## src/rtl/ik_seq_pkg.sv

```systemverilog
// Shared types and default stage indices for the SCARA IK stage sequencer.
package ik_seq_pkg;

  typedef enum logic [1:0] {
    ST_IDLE = 2'd0,
    ST_RUN  = 2'd1,
    ST_GAP  = 2'd2,
    ST_OUT  = 2'd3
  } seq_state_e;

  localparam int DEF_NUM_STAGES   = 8;
  localparam int DEF_GAMMA_STAGE  = 5;
  localparam int DEF_ATANXY_STAGE = 6;
  localparam int DEF_THETA2_STAGE = 7;

  typedef enum logic [1:0] {
    SLOT_GAMMA  = 2'd0,
    SLOT_ATANXY = 2'd1,
    SLOT_THETA2 = 2'd2
  } angle_slot_e;

  localparam int NUM_SLOTS = 3;

endpackage

```

## src/rtl/ik_stage_sequencer_watchdog.sv

```systemverilog
// Counts consecutive enabled cycles of one stage; expire_o flags the last allowed cycle.
module stage_watchdog #(
  parameter int TIMEOUT = 1023
) (
  input  logic clk,
  input  logic reset,
  input  logic en_i,
  output logic expire_o
);

  localparam int CNT_W = $clog2(TIMEOUT + 1);

  logic [CNT_W-1:0] cnt_q, cnt_d;

  always_comb begin
    cnt_d = cnt_q;
    if (!en_i) begin
      cnt_d = '0;
    end else if (cnt_q != CNT_W'(TIMEOUT)) begin
      cnt_d = cnt_q + 1'b1;
    end
  end

  always_ff @(posedge clk or posedge reset) begin
    if (reset) begin
      cnt_q <= '0;
    end else begin
      cnt_q <= cnt_d;
    end
  end

  // The current cycle is enabled cycle number cnt_q+1, so TIMEOUT is reached at cnt_q == TIMEOUT-1.
  assign expire_o = en_i && (cnt_q >= CNT_W'(TIMEOUT - 1));

endmodule

```

## src/rtl/ik_stage_sequencer.sv

```systemverilog
// Steps the IK arithmetic stages one at a time, collects angle results and reports th1/th2 or a timeout.
module ik_stage_sequencer
  import ik_seq_pkg::*;
#(
  parameter int NUM_STAGES   = DEF_NUM_STAGES,
  parameter int ANGLE_W      = 13,
  parameter int COORD_W      = 14,
  parameter int TIMEOUT      = 1023,
  parameter int GAMMA_STAGE  = DEF_GAMMA_STAGE,
  parameter int ATANXY_STAGE = DEF_ATANXY_STAGE,
  parameter int THETA2_STAGE = DEF_THETA2_STAGE
) (
  input  logic                          clk,
  input  logic                          reset,
  input  logic                          req_valid,
  output logic                          req_ready,
  input  logic [COORD_W-1:0]            req_x,
  input  logic [COORD_W-1:0]            req_y,
  output logic [COORD_W-1:0]            x_hold,
  output logic [COORD_W-1:0]            y_hold,
  output logic [NUM_STAGES-1:0]         stage_en,
  input  logic [NUM_STAGES-1:0]         stage_done,
  input  logic [ANGLE_W-1:0]            stage_angle,
  output logic                          out_valid,
  input  logic                          out_ready,
  output logic [ANGLE_W-1:0]            th1,
  output logic [ANGLE_W-1:0]            th2,
  output logic                          out_err,
  output logic [$clog2(NUM_STAGES)-1:0] err_stage
);

  localparam int IDX_W = $clog2(NUM_STAGES);

  seq_state_e                         state_q, state_d;
  logic [IDX_W-1:0]                   idx_q, idx_d;
  logic [COORD_W-1:0]                 x_q, x_d, y_q, y_d;
  logic [NUM_SLOTS-1:0][ANGLE_W-1:0]  slot_q, slot_d;
  logic [ANGLE_W-1:0]                 th1_q, th1_d, th2_q, th2_d;
  logic                               err_q, err_d;
  logic [IDX_W-1:0]                   err_stage_q, err_stage_d;
  logic                               wd_en, wd_expire;

  assign wd_en = (state_q == ST_RUN);

  stage_watchdog #(
    .TIMEOUT (TIMEOUT)
  ) u_watchdog (
    .clk      (clk),
    .reset    (reset),
    .en_i     (wd_en),
    .expire_o (wd_expire)
  );

  always_comb begin
    state_d     = state_q;
    idx_d       = idx_q;
    x_d         = x_q;
    y_d         = y_q;
    slot_d      = slot_q;
    th1_d       = th1_q;
    th2_d       = th2_q;
    err_d       = err_q;
    err_stage_d = err_stage_q;
    case (state_q)
      ST_IDLE: begin
        if (req_valid) begin
          x_d     = req_x;
          y_d     = req_y;
          idx_d   = '0;
          err_d   = 1'b0;
          state_d = ST_RUN;
        end
      end
      ST_RUN: begin
        // A done from the active stage takes priority over a watchdog expiry in the same cycle.
        if (stage_done[idx_q]) begin
          if (idx_q == IDX_W'(GAMMA_STAGE))  slot_d[SLOT_GAMMA]  = stage_angle;
          if (idx_q == IDX_W'(ATANXY_STAGE)) slot_d[SLOT_ATANXY] = stage_angle;
          if (idx_q == IDX_W'(THETA2_STAGE)) slot_d[SLOT_THETA2] = stage_angle;
          if (idx_q == IDX_W'(NUM_STAGES - 1)) begin
            th1_d   = slot_d[SLOT_ATANXY] - slot_d[SLOT_GAMMA];
            th2_d   = slot_d[SLOT_THETA2];
            state_d = ST_OUT;
          end else begin
            state_d = ST_GAP;
          end
        end else if (wd_expire) begin
          err_d       = 1'b1;
          err_stage_d = idx_q;
          state_d     = ST_OUT;
        end
      end
      ST_GAP: begin
        idx_d   = idx_q + IDX_W'(1);
        state_d = ST_RUN;
      end
      ST_OUT: begin
        if (out_ready) state_d = ST_IDLE;
      end
      default: state_d = ST_IDLE;
    endcase
  end

  always_ff @(posedge clk or posedge reset) begin
    if (reset) begin
      state_q     <= ST_IDLE;
      idx_q       <= '0;
      x_q         <= '0;
      y_q         <= '0;
      slot_q      <= '0;
      th1_q       <= '0;
      th2_q       <= '0;
      err_q       <= 1'b0;
      err_stage_q <= '0;
    end else begin
      state_q     <= state_d;
      idx_q       <= idx_d;
      x_q         <= x_d;
      y_q         <= y_d;
      slot_q      <= slot_d;
      th1_q       <= th1_d;
      th2_q       <= th2_d;
      err_q       <= err_d;
      err_stage_q <= err_stage_d;
    end
  end

  // Enables drop in GAP so a stage whose reset is tied to ~en restarts cleanly.
  always_comb begin
    stage_en = '0;
    if (state_q == ST_RUN) stage_en[idx_q] = 1'b1;
  end

  assign req_ready = (state_q == ST_IDLE);
  assign out_valid = (state_q == ST_OUT);
  assign x_hold    = x_q;
  assign y_hold    = y_q;
  assign th1       = th1_q;
  assign th2       = th2_q;
  assign out_err   = err_q;
  assign err_stage = err_stage_q;

endmodule
```

## config.mk

```make
export PLATFORM = asap7
export DESIGN_NAME = ik_stage_sequencer
export DESIGN_NICKNAME = d
export VERILOG_FILES = /design/src/rtl/ik_seq_pkg.sv /design/src/rtl/ik_stage_sequencer_watchdog.sv /design/src/rtl/ik_stage_sequencer.sv
export SDC_FILE = /design/constraint.sdc
export NUM_CORES = 1
export LEC_CHECK = 0
export BUFFER_PORTS_ARGS = -buffer_cell BUFx4_ASAP7_75t_R
export CORE_MARGIN = 1
export CORE_UTILIZATION = 62
export CORNER = WC
export DETAILED_ROUTE_END_ITERATION = 12
export GPL_TIMING_DRIVEN = 0
export PLACE_DENSITY_LB_ADDON = 0.15
export SLEW_MARGIN = 20
export SYNTH_ARGS = -nofsm -noshare
export SYNTH_HDL_FRONTEND = slang
export SYNTH_SLANG_ARGS = --single-unit
```

## constraint.sdc

```tcl
# times in ps, capacitances in fF
create_clock -name clk -period 1960 [get_ports clk]
set_clock_uncertainty 10 [all_clocks]
set_input_delay 392 -clock clk [delete_from_list [all_inputs] [get_ports clk]]
set_output_delay 392 -clock clk [all_outputs]
set_load 1 [all_outputs]
```

==> results of run 1 <==
[layer usage]
layer,vias to the layer above,track usage [%],part of all wire [%]
M1,3030,-,-
M2,4317,27.7,32
M3,696,27.1,51
M4,110,5.08,13
M5,4,3.29,3.6
M6,0,0,0.042
M7,-,0,0
[area by class of cell]
| cell class | count | area share [%] |
|---|---|---|
| sequential | 99 | 29.8 |
| multi-input combinational | 511 | 44.2 |
| inverter | 106 | 3.78 |
| buffer | 77 | 5.12 |
| tie | 99 | 3.44 |
| tap | 94 | 2.18 |
| timing repair buffer | 116 | 9.92 |
| clock buffer | 9 | 0.730 |
| clock inverter | 6 | 0.811 |
[registers in the layout, indices dropped and copies added, names as in the netlist]
name,flops
state_q,2
idx_q,3
th2,13
th1,13
y_hold,14
slot_q,26
err_stage,3
out_err,1
x_hold,14
u_watchdog.cnt_q,10
[path summary, 6_finish.rpt]
kind,startpoint,depth (start not counted),end,slack [ps]
max,idx_q[1],5,stage_en[5],1060
min,u_watchdog.cnt_q[9],1,u_watchdog.cnt_q[8],76
max reg2reg,idx_q[2],14,th1[12],1178
min reg2reg,u_watchdog.cnt_q[9],1,u_watchdog.cnt_q[8],76
max in group asynchronous,reset,4,th2[6],1501
min in group asynchronous,reset,2,x_hold[8],296
[stage by stage]
stage / total power [uW] / cell area, um^2 / utilization (%)
2_1_floorplan: 278 / 109 / -
3_3_place_gp: 325 / 123 / 75.1
3_5_place_dp: 327 / 124 / 75.7
4_1_cts: 351 / 126 / 76.9
5_1_grt: 365 / 126 / 76.9
6_report: 353 / 126 / 76.9
[placed cells by master (no fill, tap or decap), drive strengths merged, types with 5 or more instances in the layout]
cell type and instances:
OR2 20, AND3 20, TIEHI 99, XOR2 17, OR5 5, OA21 85, INV 110, OA211 18
OR3 23, AO22 6, NAND2 55, NOR2 10, AND2 40, OA31 6, AO31 6, DFFASRHQN 99
OAI21 8, AOI211 9, XNOR2 25, OR4 25, AO21 88, BUF 202, AO221 5, AND4 12
[kinds of logic (layout without fill, tap and decap cells)]
kind of cell	after synthesis	count (layout)	share of synthesized area, %
XOR/XNOR	42	42	6.49
other	1	99	0.0419
AND/OR/NAND/NOR	214	214	18.9
buffers and inverters	183	314	10.7
adder cells (fa/ha/maj)	5	5	0.698
AO/OA/AOI/OAI	250	250	27.2
flip-flops	99	99	35.9
[power by group through the flow]
stage          Sequential [uW]  Combinational (uW)  Clock (uW)
2_1_floorplan             80.5                 198           0
3_3_place_gp              81.9                 243           0
3_5_place_dp              81.6                 245           0
4_1_cts                   80.3                 246        25.0
5_1_grt                   81.4                 257        26.5
6_report                  80.3                 248        24.9
==> results, run 1 <==
- The flow ran to the end, and the final reports show no timing, DRC or antenna violations.
- The critical path goes through BUFx2 -> BUFx2 -> AND3x1 -> AND2x2 -> BUFx4.
- The cell family contributing the most delay on the critical path is buffers and inverters.
- The routed design uses 1210 um of M3 wire.
- Entering global routing, the biggest net connects 31 pins.
- The final-stage net count is roughly 1100.
- Across every metal layer, demand over resource in global routing totals around an eighth.
- The area overhead of the layout relative to synthesis is 20.6%.
- At the worst endpoint, the arrival time is 499 ps.
- The critical path in this run is classified as flop to output port.
- Sorting the synthesized cells by how often they occur yields INVx1, DFFASRHQNx1, AO21x1.
- A synthesized cell averages 0.131 um^2.
- Once the floorplan was initialized, standard cells occupied between 60% and 70% of the core.
- The area of the die is 224 um^2.
- The diode insertion count for antenna repair is 0.
- The synthesized instance count is 794.
- The share of total power in sequential cells is 22.8%.
- The peak supply drop is 1150 uV.
- Buffers inserted during clock tree synthesis total 9.
- The library cell used as clock root buffer is BUFx4.
- By area the synthesized netlist is led by DFFASRHQNx1, OA21x2, AO21x1, NAND2x1, INVx1.
- On the critical path, the stage with the largest delay is an instance of DFFASRHQNx1.
- The total of buffers placed on input and output ports is 113.
- The largest stage delay on the critical path is 118 ps.
- Together, buffers and inverters on the worst path number 3.
- Counting tap cells, the placed design contains a total of 1102 instances.
- The post-CTS clock slew at the launch and capture registers of the worst setup and hold paths is 47 ps.
- The most repeated library cell on the critical path is BUFx2.
- The switching power summed over all nets is 137 uW.
- The number of ports placed on the die boundary is 121.
- The buffer count from post-CTS setup fixing is 0.
- The count of non-filler cells in the finished layout is 1117.
- The count of final hold-check violations is 0.
- Combinational cells account for 70.2% of the total power.
- The total power divided by cell area is about 2800 nW/um^2.
- Setup repair after global routing left no endpoint under its margin.
- The footprint of the flip-flops and latches is 37.5 um^2.
- The standard cell core area is between 150 and 200 um^2.
- For this run, the number of Yosys warnings is 1.
- At the end of routability-driven placement, the weighted congestion stood at 0.634.
- For this design, the sink count on the clock tree is 99.
- The number of different library cells used by synthesis comes to 45.
- The share of post-route cells with drive strength above 1 is ~43%.
- Internal power comes to 214 uW.
- Dividing the detail-routed wire length by the instance count gives 2.14 um.
- In this run the remaining antenna-violating nets after routing total 0.
- The worst hold path belongs to the class flop to flop.
- Counting I/O delays and the setup requirement, the final critical path takes 900 ps.
- In the finished design, the share of the clock period the worst path needs comes to 45.9%.
- The worst setup slack before clock tree synthesis is 980 ps.
- The first routing iteration left between 200 and 250 violations.
- The multi-input gate area in the final layout is 55.7 um^2.
- The via count of the first global-routing pass was 7414.
- The worst hold margin is between 70 and 80 ps.
- The post-synthesis sequential area ratio is 35.9%.
- The routed layout has between 8000 and 9000 vias.
- The number of slew-limit violations in the final report is 0.
- The first global-routing pass estimated 3730 um of wire.
- The total M4 wirelength after detailed routing is 322 um.
- The detailed-router iteration count before antenna repair is 4.
- The number of resized instances in the post-cts repair step is 0.
- In this run the vertical extent of the chip is 15.0 um.
- The filler cells instantiated in the layout total roughly 890.
- The number of remaining DRC errors is 0.
- The area share of the largest cell type after synthesis is 35.9%.
- The length of routed wiring on M2 is 766 um.
- The pin slew with the least headroom to its limit is 110 ps.
- Of all nets on the critical path, the largest fanout is 10.
- In this run, post-CTS hold repair placed 0 buffers.
- The share of synthesized registers carrying an async set or reset is 100%.
- The standard-cell row count is 47.
- Wires add up to 2390 um.
- The clock network latency to the later pin of the worst-skew pair is 100 ps.
- Summed over all nets, the half-perimeter wirelength after detailed placement is between 1500 and 2000 um.
- Synthesis inferred 99 register bits.
- The relative contribution of the clock network to total power is 7.1%.
- The worst setup path is launched from a flop.
- The H-tree was split into 3 levels.
- The switching power as a share of total power is 38.9%.
- Setup violations remaining at the end of the flow were counted as 0.
- The relative slew slack is approximately two thirds.
- The setup slack after layout is 1060 ps.
- Static timing analysis puts the maximum clock frequency at 1110 MHz.
- The required arrival time at the worst endpoint is 1558 ps.
- The kind of end point of the critical path is an output port.
- The synthesized cell area is 104 um^2.
- The total global routing overflow is 0.
- In the routed layout, each cell is associated on average with a via count of 7.30.
- The cell with the most instances after synthesis is INVx1.
- In the synthesized netlist the dominant register cell turns out to be DFFASRHQNx1.
- The die is ~15 um wide.
- The max-capacitance violation count is 0.
- The static leakage is about 1.4 uW.
- Of all cell types, the one taking the most synthesized area is DFFASRHQNx1.
- The setup total negative slack is 0 ps.
- The maximum number of buffers from clock root to sink is 2.
- TritonCTS built the clock tree.
Note: power is estimated with default switching activity, not from simulation.
==> inputs of run 2 (changes only) <==
--- a/config.mk
+++ b/config.mk
@@ -7,7 +7,7 @@
 export LEC_CHECK = 0
 export BUFFER_PORTS_ARGS = -buffer_cell BUFx4_ASAP7_75t_R
 export CORE_MARGIN = 1
-export CORE_UTILIZATION = 62
+export CORE_UTILIZATION = 53
 export CORNER = WC
 export DETAILED_ROUTE_END_ITERATION = 12
 export GPL_TIMING_DRIVEN = 0
==> constraint.sdc (replaced) <==
# times in ps, capacitances in fF
create_clock -name clk -period 790 [get_ports clk]
set_clock_uncertainty 10 [all_clocks]
set_input_delay 158 -clock clk [delete_from_list [all_inputs] [get_ports clk]]
set_output_delay 158 -clock clk [all_outputs]
set_load 1 [all_outputs]
==> results, run 2 (same netlist as run 1, synthesis figures left out) <==
- The relative slew slack is a little over 60%.
- At the worst endpoint, the required time is 853 ps.
- The overall die width is 16.0 um.
- The first-pass GRT wire length is 3770 um.
- The end of the worst register-to-register path is th1[12].
- The count of final hold-check violations is 0.
- Of all nets on the critical path, the largest fanout is 10.
- The kind of start point of the critical path is a flop.
- The share of post-route cells with drive strength above 1 is between 40% and 50%.
- In this run the power density over the cells is about 7000 nW/um^2.
- Leaving out fill and tap cells, the most frequent cell in the layout is BUFx4.
- The standard-cell row count is 51.
- TritonCTS built the clock tree.
- Leaving out fill and tap cells, the most frequent cells in the layout are BUFx4, INVx1, DFFASRHQNx1, TIEHIx1, AO21x1.
- The detailed router finished its first iteration with between 150 and 200 violations.
- The height of the chip is 16.0 um.
- The startpoint of the lowest-slack register-to-register path is idx_q[1].
- The total wire length is 2430 um.
- The clock period could shrink to 774 ps.
- Once detailed placement completed, the half-perimeter wirelength came to 1830 um.
- The number of antenna diodes in the final layout is 0.
- The largest net degree at the start of global routing is 31.
- Once detail routing completed, the nets flagged for antenna violations numbered 0.
- The setup violation total in the final timing report is 0.
- The number of ports placed on the die boundary is between 100 and 150.
- The routability-driven placement congestion ratio is 0.603.
- The run finished with clean final reports.
- The total global routing overflow is 0.
- The static leakage is 1.43 uW.
- The design draws 878 uW.
- The peak supply drop is between 2000 and 2500 uV.
- The first detailed-routing pass took 4 iterations.
- The number of clock buffers added by TritonCTS is 9.
- The number of fillers in the final layout is 1113.
- For the worst setup path, the data arrival time is roughly 840 ps.
- The number of sinks on the clock net is 99.
- During placement, the flow inserted port buffers numbering 113.
- The number of remaining DRC errors is 0.
- STA classifies the critical path endpoint as a flop.
- The post-CTS clock slew at the launch and capture registers of the worst setup and hold paths is 51 ps.
- The reg2reg setup slack is ~16 ps.
- For the worst-skew pair, the clock arrives at the later sink with an insertion delay of 102 ps.
- The via count of the first global-routing pass was between 7000 and 8000.
- In this run, post-CTS hold repair placed 0 buffers.
- The starting utilization of the core area is 54.2%.
- The area of the die is 257 um^2.
- In the final layout, the multi-input gates occupy 55.7 um^2.
- In this design, the stage delay of the slowest critical-path cell is 113 ps.
- For this run, the total global-route usage over all layers was measured as between 10% and 20%.
- Traced cell by cell, the critical path runs through BUFx3 -> BUFx4f -> BUFx2 -> OR4x1 -> OA21x2 -> INVx1 -> FAx1 -> INVx1 -> AO211x2 -> AND4x1 -> OA211x2 -> OA31x2 -> OA222x2 -> AND3x2.
- The floorplan step defined a core boundary enclosing 193 um^2.
- The type of the worst min-delay path is input port to async pin.
- The H-tree was split into 3 levels.
- In the routed layout, each cell is associated on average with a via count of 7.24.
- Excluding fillers, the count of instances in the completed layout stands at between 1000 and 1500.
- The footprint of the flip-flops and latches is 37.5 um^2.
- The post-route fraction of the period consumed by the critical path is 97.9%.
- Measured on the finished design, the core utilization comes to roughly two thirds.
- For the worst flop-to-flop path, the logic depth is 14.
- The setup total negative slack is 0 ps.
- The number of cells after detailed placement is 1110.
- The number of slew-limit violations in the final report is 0.
- The register with the most flip-flops in the layout has 26 of them.
- In this run the deepest clock path goes through 2 buffers.
- The routed via count is around 8000.
- The most numerous cell type found on the critical path is INVx1.
- The cell with the largest stage delay on the worst path is DFFASRHQNx1.
- The register with the highest flop count is slot_q.
- The pin slew with the least headroom to its limit is 124 ps.
- The area growth from synthesis to layout is 21.0%.
- The routed wirelength normalized by instance count is between 2 and 2.5 um.
- The library cell used as clock root buffer is BUFx4.
- At the end of the flow, the number of nets in the layout was 1074.
- For this run, the top clock speed supported by timing is 1290 MHz.
- The worst hold margin is 66.5 ps.
- Setup repair after global routing left no endpoint under its margin.
- The worst setup path is of the flop to flop kind.
- The max-capacitance violation count is 0.
run 2: cell count changes in the layout (fill, tap and decap cells not counted), sizes merged:
cell and change:
INV +1, BUF +1
run 2: layer usage:
layer	vias up	routed length, um	global-route usage, %
M1	3029	-	-
M2	4478	872	25.8
M3	580	1190	23.3
M4	73	286	3.45
M5	0	77	3.09
M6	0	0	0
M7	-	0	0
run 2: critical path: cells and delay by family, from the launching register on:
| kind | cells | cell delay (ps) |
|---|---|---|
| buf+inv | 5 | 195 |
| simple gates | 3 | 156 |
| flops | 1 | 113 |
| fa+ha+maj | 1 | 40 |
| compound gates | 5 | 229 |
run 2: final cells by class:
cell class                 count  area share (%)
multi-input combinational    511            44.1
tap                          102            2.35
sequential                    99            29.7
timing repair buffer         119            10.0
tie                           99            3.43
clock inverter                 7           0.958
inverter                     106            3.76
clock buffer                   9           0.727
buffer                        75            5.00
run 2: worst max path at each step:
| stage | start | slack [ps] | end |
|---|---|---|---|
| after floorplan | idx_q[1] | 82 | th1[12] |
| after global placement | reset | -21 | u_watchdog.cnt_q[9] |
| after detailed placement | idx_q[1] | 7 | th1[12] |
| after CTS | idx_q[2] | 2 | th1[12] |
| after global routing | idx_q[1] | 3 | th1[12] |
| final | idx_q[1] | 16 | th1[12] |
run 2: power by group:
| part | total (uW) | internal [uW] | switching (uW) |
|---|---|---|---|
| clock network | 67.8 | 22.0 | 45.8 |
| logic | 612 | 338 | 273 |
| registers | 198 | 175 | 22.7 |
| total | 878 | 535 | 342 |
run 2: repair_timing:
item | 4_1_cts | 5_1_grt
setup buffers | 2 | 1
endpoints found under the setup margin | 1 | 1
gates resized for setup | 0 | 1
run 2: stage by stage:
stage          instance area [um^2]  setup slack [ps]
4_1_cts                         126              2.47
3_3_place_gp                    123             -21.2
2_1_floorplan                   109              82.3
3_5_place_dp                    124              6.81
5_1_grt                         126              2.61
6_report                        126              16.3
==> inputs of run 3 (changes only) <==
--- a/config.mk
+++ b/config.mk
@@ -11,7 +11,7 @@
 export CORNER = WC
 export DETAILED_ROUTE_END_ITERATION = 12
 export GPL_TIMING_DRIVEN = 0
-export PLACE_DENSITY_LB_ADDON = 0.15
+export PLACE_DENSITY = 0.76
 export SLEW_MARGIN = 20
 export SYNTH_ARGS = -nofsm -noshare
 export SYNTH_HDL_FRONTEND = slang
==> results, run 3 (same netlist as run 1, synthesis figures left out) <==
- Dividing the final minimum period by the clock period gives 97.8%.
- The post-route cell area is 127 um^2.
- The class of the most critical setup path is flop to flop.
- After layout, the worst setup slack is ~17 ps.
- The core region is 193 um^2.
- The total of buffers placed on input and output ports is ~110.
- Routability-driven placement finished with a final weighted congestion of 0.602.
- The max-capacitance violation count is 0.
- The detailed-router iteration count before antenna repair is 4.
- The share of total power in combinational logic is 69.7%.
- The kind of end point of the critical path is a flop.
- The starting utilization of the core area is a little over half.
- After floorplanning, the core was divided into 51 placement rows.
- The count of nets left with antenna violations once routing finished came out at 0.
- The overall die width is about 16 um.
- In the routed layout, each cell is associated on average with a via count of 7.22.
- The detailed router finished its first iteration with 184 violations.
- Across the VDD grid, the largest voltage drop is 2320 uV.
- The pin slew with the least headroom to its limit is 113 ps.
- The most common cell after layout, fill and taps aside is BUFx4.
- The run finished with clean final reports.
- At the later pin of the worst-skew pair, clock insertion delay measures 103 ps.
- The total placed instance area is 124 um^2.
- The worst register-to-register path begins at idx_q[1].
- Global routing consumed, over all layers together, 11.8% of the routing resources.
- In this run the critical register-to-register path is captured at th1[12].
- The repair_antennas step left the layout with diodes totalling 0.
- The data arrival time of the critical path is around 840 ps.
- The start point of the critical path is idx_q[1].
- The required arrival time at the worst endpoint is 856 ps.
- For this block, wires on M2 add up to roughly 950 um.
- In the final design database the tool counted 1075 nets.
- The HPWL reported at the end of detailed placement is 1900 um.
- The worst setup path endpoint is th1[12].
- The total overflow left after global routing is 0.
- The routed wirelength normalized by instance count is 2.23 um.
- The relative contribution of the clock network to total power is slightly below 8%.
- The maximum fanout encountered on the critical timing path is 10.
- The post-layout minimum cycle time is 773 ps.
- In the layout the commonest cells are BUFx4, INVx1, DFFASRHQNx1, TIEHIx1, AO21x1.
- The count of final hold-check violations is 0.
- Hold timing on the final database bottoms out at a slack of slightly above 60 ps.
- The type of the worst min-delay path is input port to async pin.
- The count of non-filler cells in the finished layout is 1128.
- The clock tree from TritonCTS is done.
- Entering global routing, the biggest net connects 32 pins.
- In this run the register-to-register setup slack is 17 ps.
- The kind of start point of the critical path is a flop.
- The area overhead of the layout relative to synthesis is 21.6%.
- The total wire length is 2510 um.
- The routed via count is approximately 8000.
- In the detailed route, the total length drawn on M3 is 1190 um.
- The number of slew-limit violations in the final report is 0.
- Power spread over the standard cell area amounts to 6950 nW/um^2.
- The maximum number of buffers from clock root to sink is 2.
- The share of total power in sequential cells is between 20% and 30%.
- CTS built an H-tree with a depth of 3.
- The number of buffers created by CTS is 9.
- Headroom to the max-slew limit came out at ~65%.
- Net switching is about 39% of the power.
- The register with the highest flop count is slot_q.
- In the detailed route, the total length drawn on M4 is roughly 270 um.
- The flip-flop count of the largest register, all copies and words added is 26.
- The number of remaining DRC errors is 0.
- The worst setup slack before clock tree synthesis is 25.1 ps.
- The detailed router used layers up to and including M5.
- The static leakage is 1.43 uW.
- After detailed placement, the design holds a cell count of 1110.
- The achievable frequency is 1290 MHz.
- The logic depth of the worst register-to-register path is 14.
- The library cell used as clock root buffer is BUFx4.
- The first-pass GRT wire length is slightly below 4000 um.
- The via count of the first global-routing pass is 7440.
- After clock tree synthesis, the clock-pin slew on the worst setup and hold paths is 53 ps.
- The post-route netlist has 43.6% of its cells at a drive strength greater than 1.
- The area of the die is 257 um^2.
- The switching power summed over all nets is 345 uW.
- Setup violations remaining at the end of the flow were counted as 0.
- The total power of the final layout is between 800 and 900 uW.
- The number of sinks on the clock net is 99.
- The internal power summed over all cells is 535 uW.
- The die is roughly 16 um tall.
- The number of ports placed on the die boundary is roughly 120.
[run 3: layout make-up]
| class | instances | area (um^2) |
|---|---|---|
| fill | 1097 | 65.7 |
| multi-input combinational | 511 | 55.7 |
| sequential | 99 | 37.5 |
| timing repair buffer | 118 | 12.7 |
| buffer | 77 | 6.46 |
| inverter | 106 | 4.75 |
| tie | 99 | 4.33 |
| tap | 102 | 2.97 |
| clock inverter | 7 | 1.60 |
| clock buffer | 9 | 0.919 |
[run 3: repair_timing]
action / in CTS / in global routing
gates resized for setup: 0 / 1
setup buffers: 0 / 2
hold buffers: 0 / 0
endpoints found under the setup margin: 0 / 1
[run 3: how the worst min path moves through the flow]
stage                               end           startpoint  cells past startpoint  slack, ps
finish                        x_hold[2]                reset                      2         62
global route                  x_hold[1]                reset                      2         59
CTS                           x_hold[7]                reset                      2         62
detailed placement  u_watchdog.cnt_q[8]  u_watchdog.cnt_q[9]                      1         82
global placement    u_watchdog.cnt_q[8]  u_watchdog.cnt_q[9]                      1         80
floorplan           u_watchdog.cnt_q[8]  u_watchdog.cnt_q[9]                      1         75
[run 3: layer usage]
metal	vias to the layer above	GRT usage, %
M1	3034	-
M2	4427	28.4
M3	575	23.0
M4	111	2.75
M5	0	3.63
M6	0	0
M7	-	0
[run 3: critical path: stages (launching register included)]
cell and delay, ps:
DFFASRHQNx1 123, BUFx3 43, BUFx4f 36, BUFx2 57, OR4x1 66, OA21x2 32
INVx1 22, FAx1 31, INVx1 34, AO211x2 42, AND4x1 51, OA211x2 52
OA31x2 52, OA222x2 52, AND3x2 41
[run 3: metrics by stage]
stage / TNS (ps) / util, %
floorplan: 0 / -
global placement: -1561 / 64.0
detailed placement: 0 / 64.5
CTS: 0 / 65.8
global route: -0.486 / 65.9
finish: 0 / 65.9
[run 3: power by group through the flow]
stage / sequential [uW] / clock [uW] / combinational (uW)
2_1_floorplan: 199 / 0 / 490
3_3_place_gp: 203 / 0 / 604
3_5_place_dp: 202 / 0 / 609
4_1_cts: 199 / 69.1 / 610
5_1_grt: 201 / 72.6 / 639
6_report: 198 / 68.6 / 615
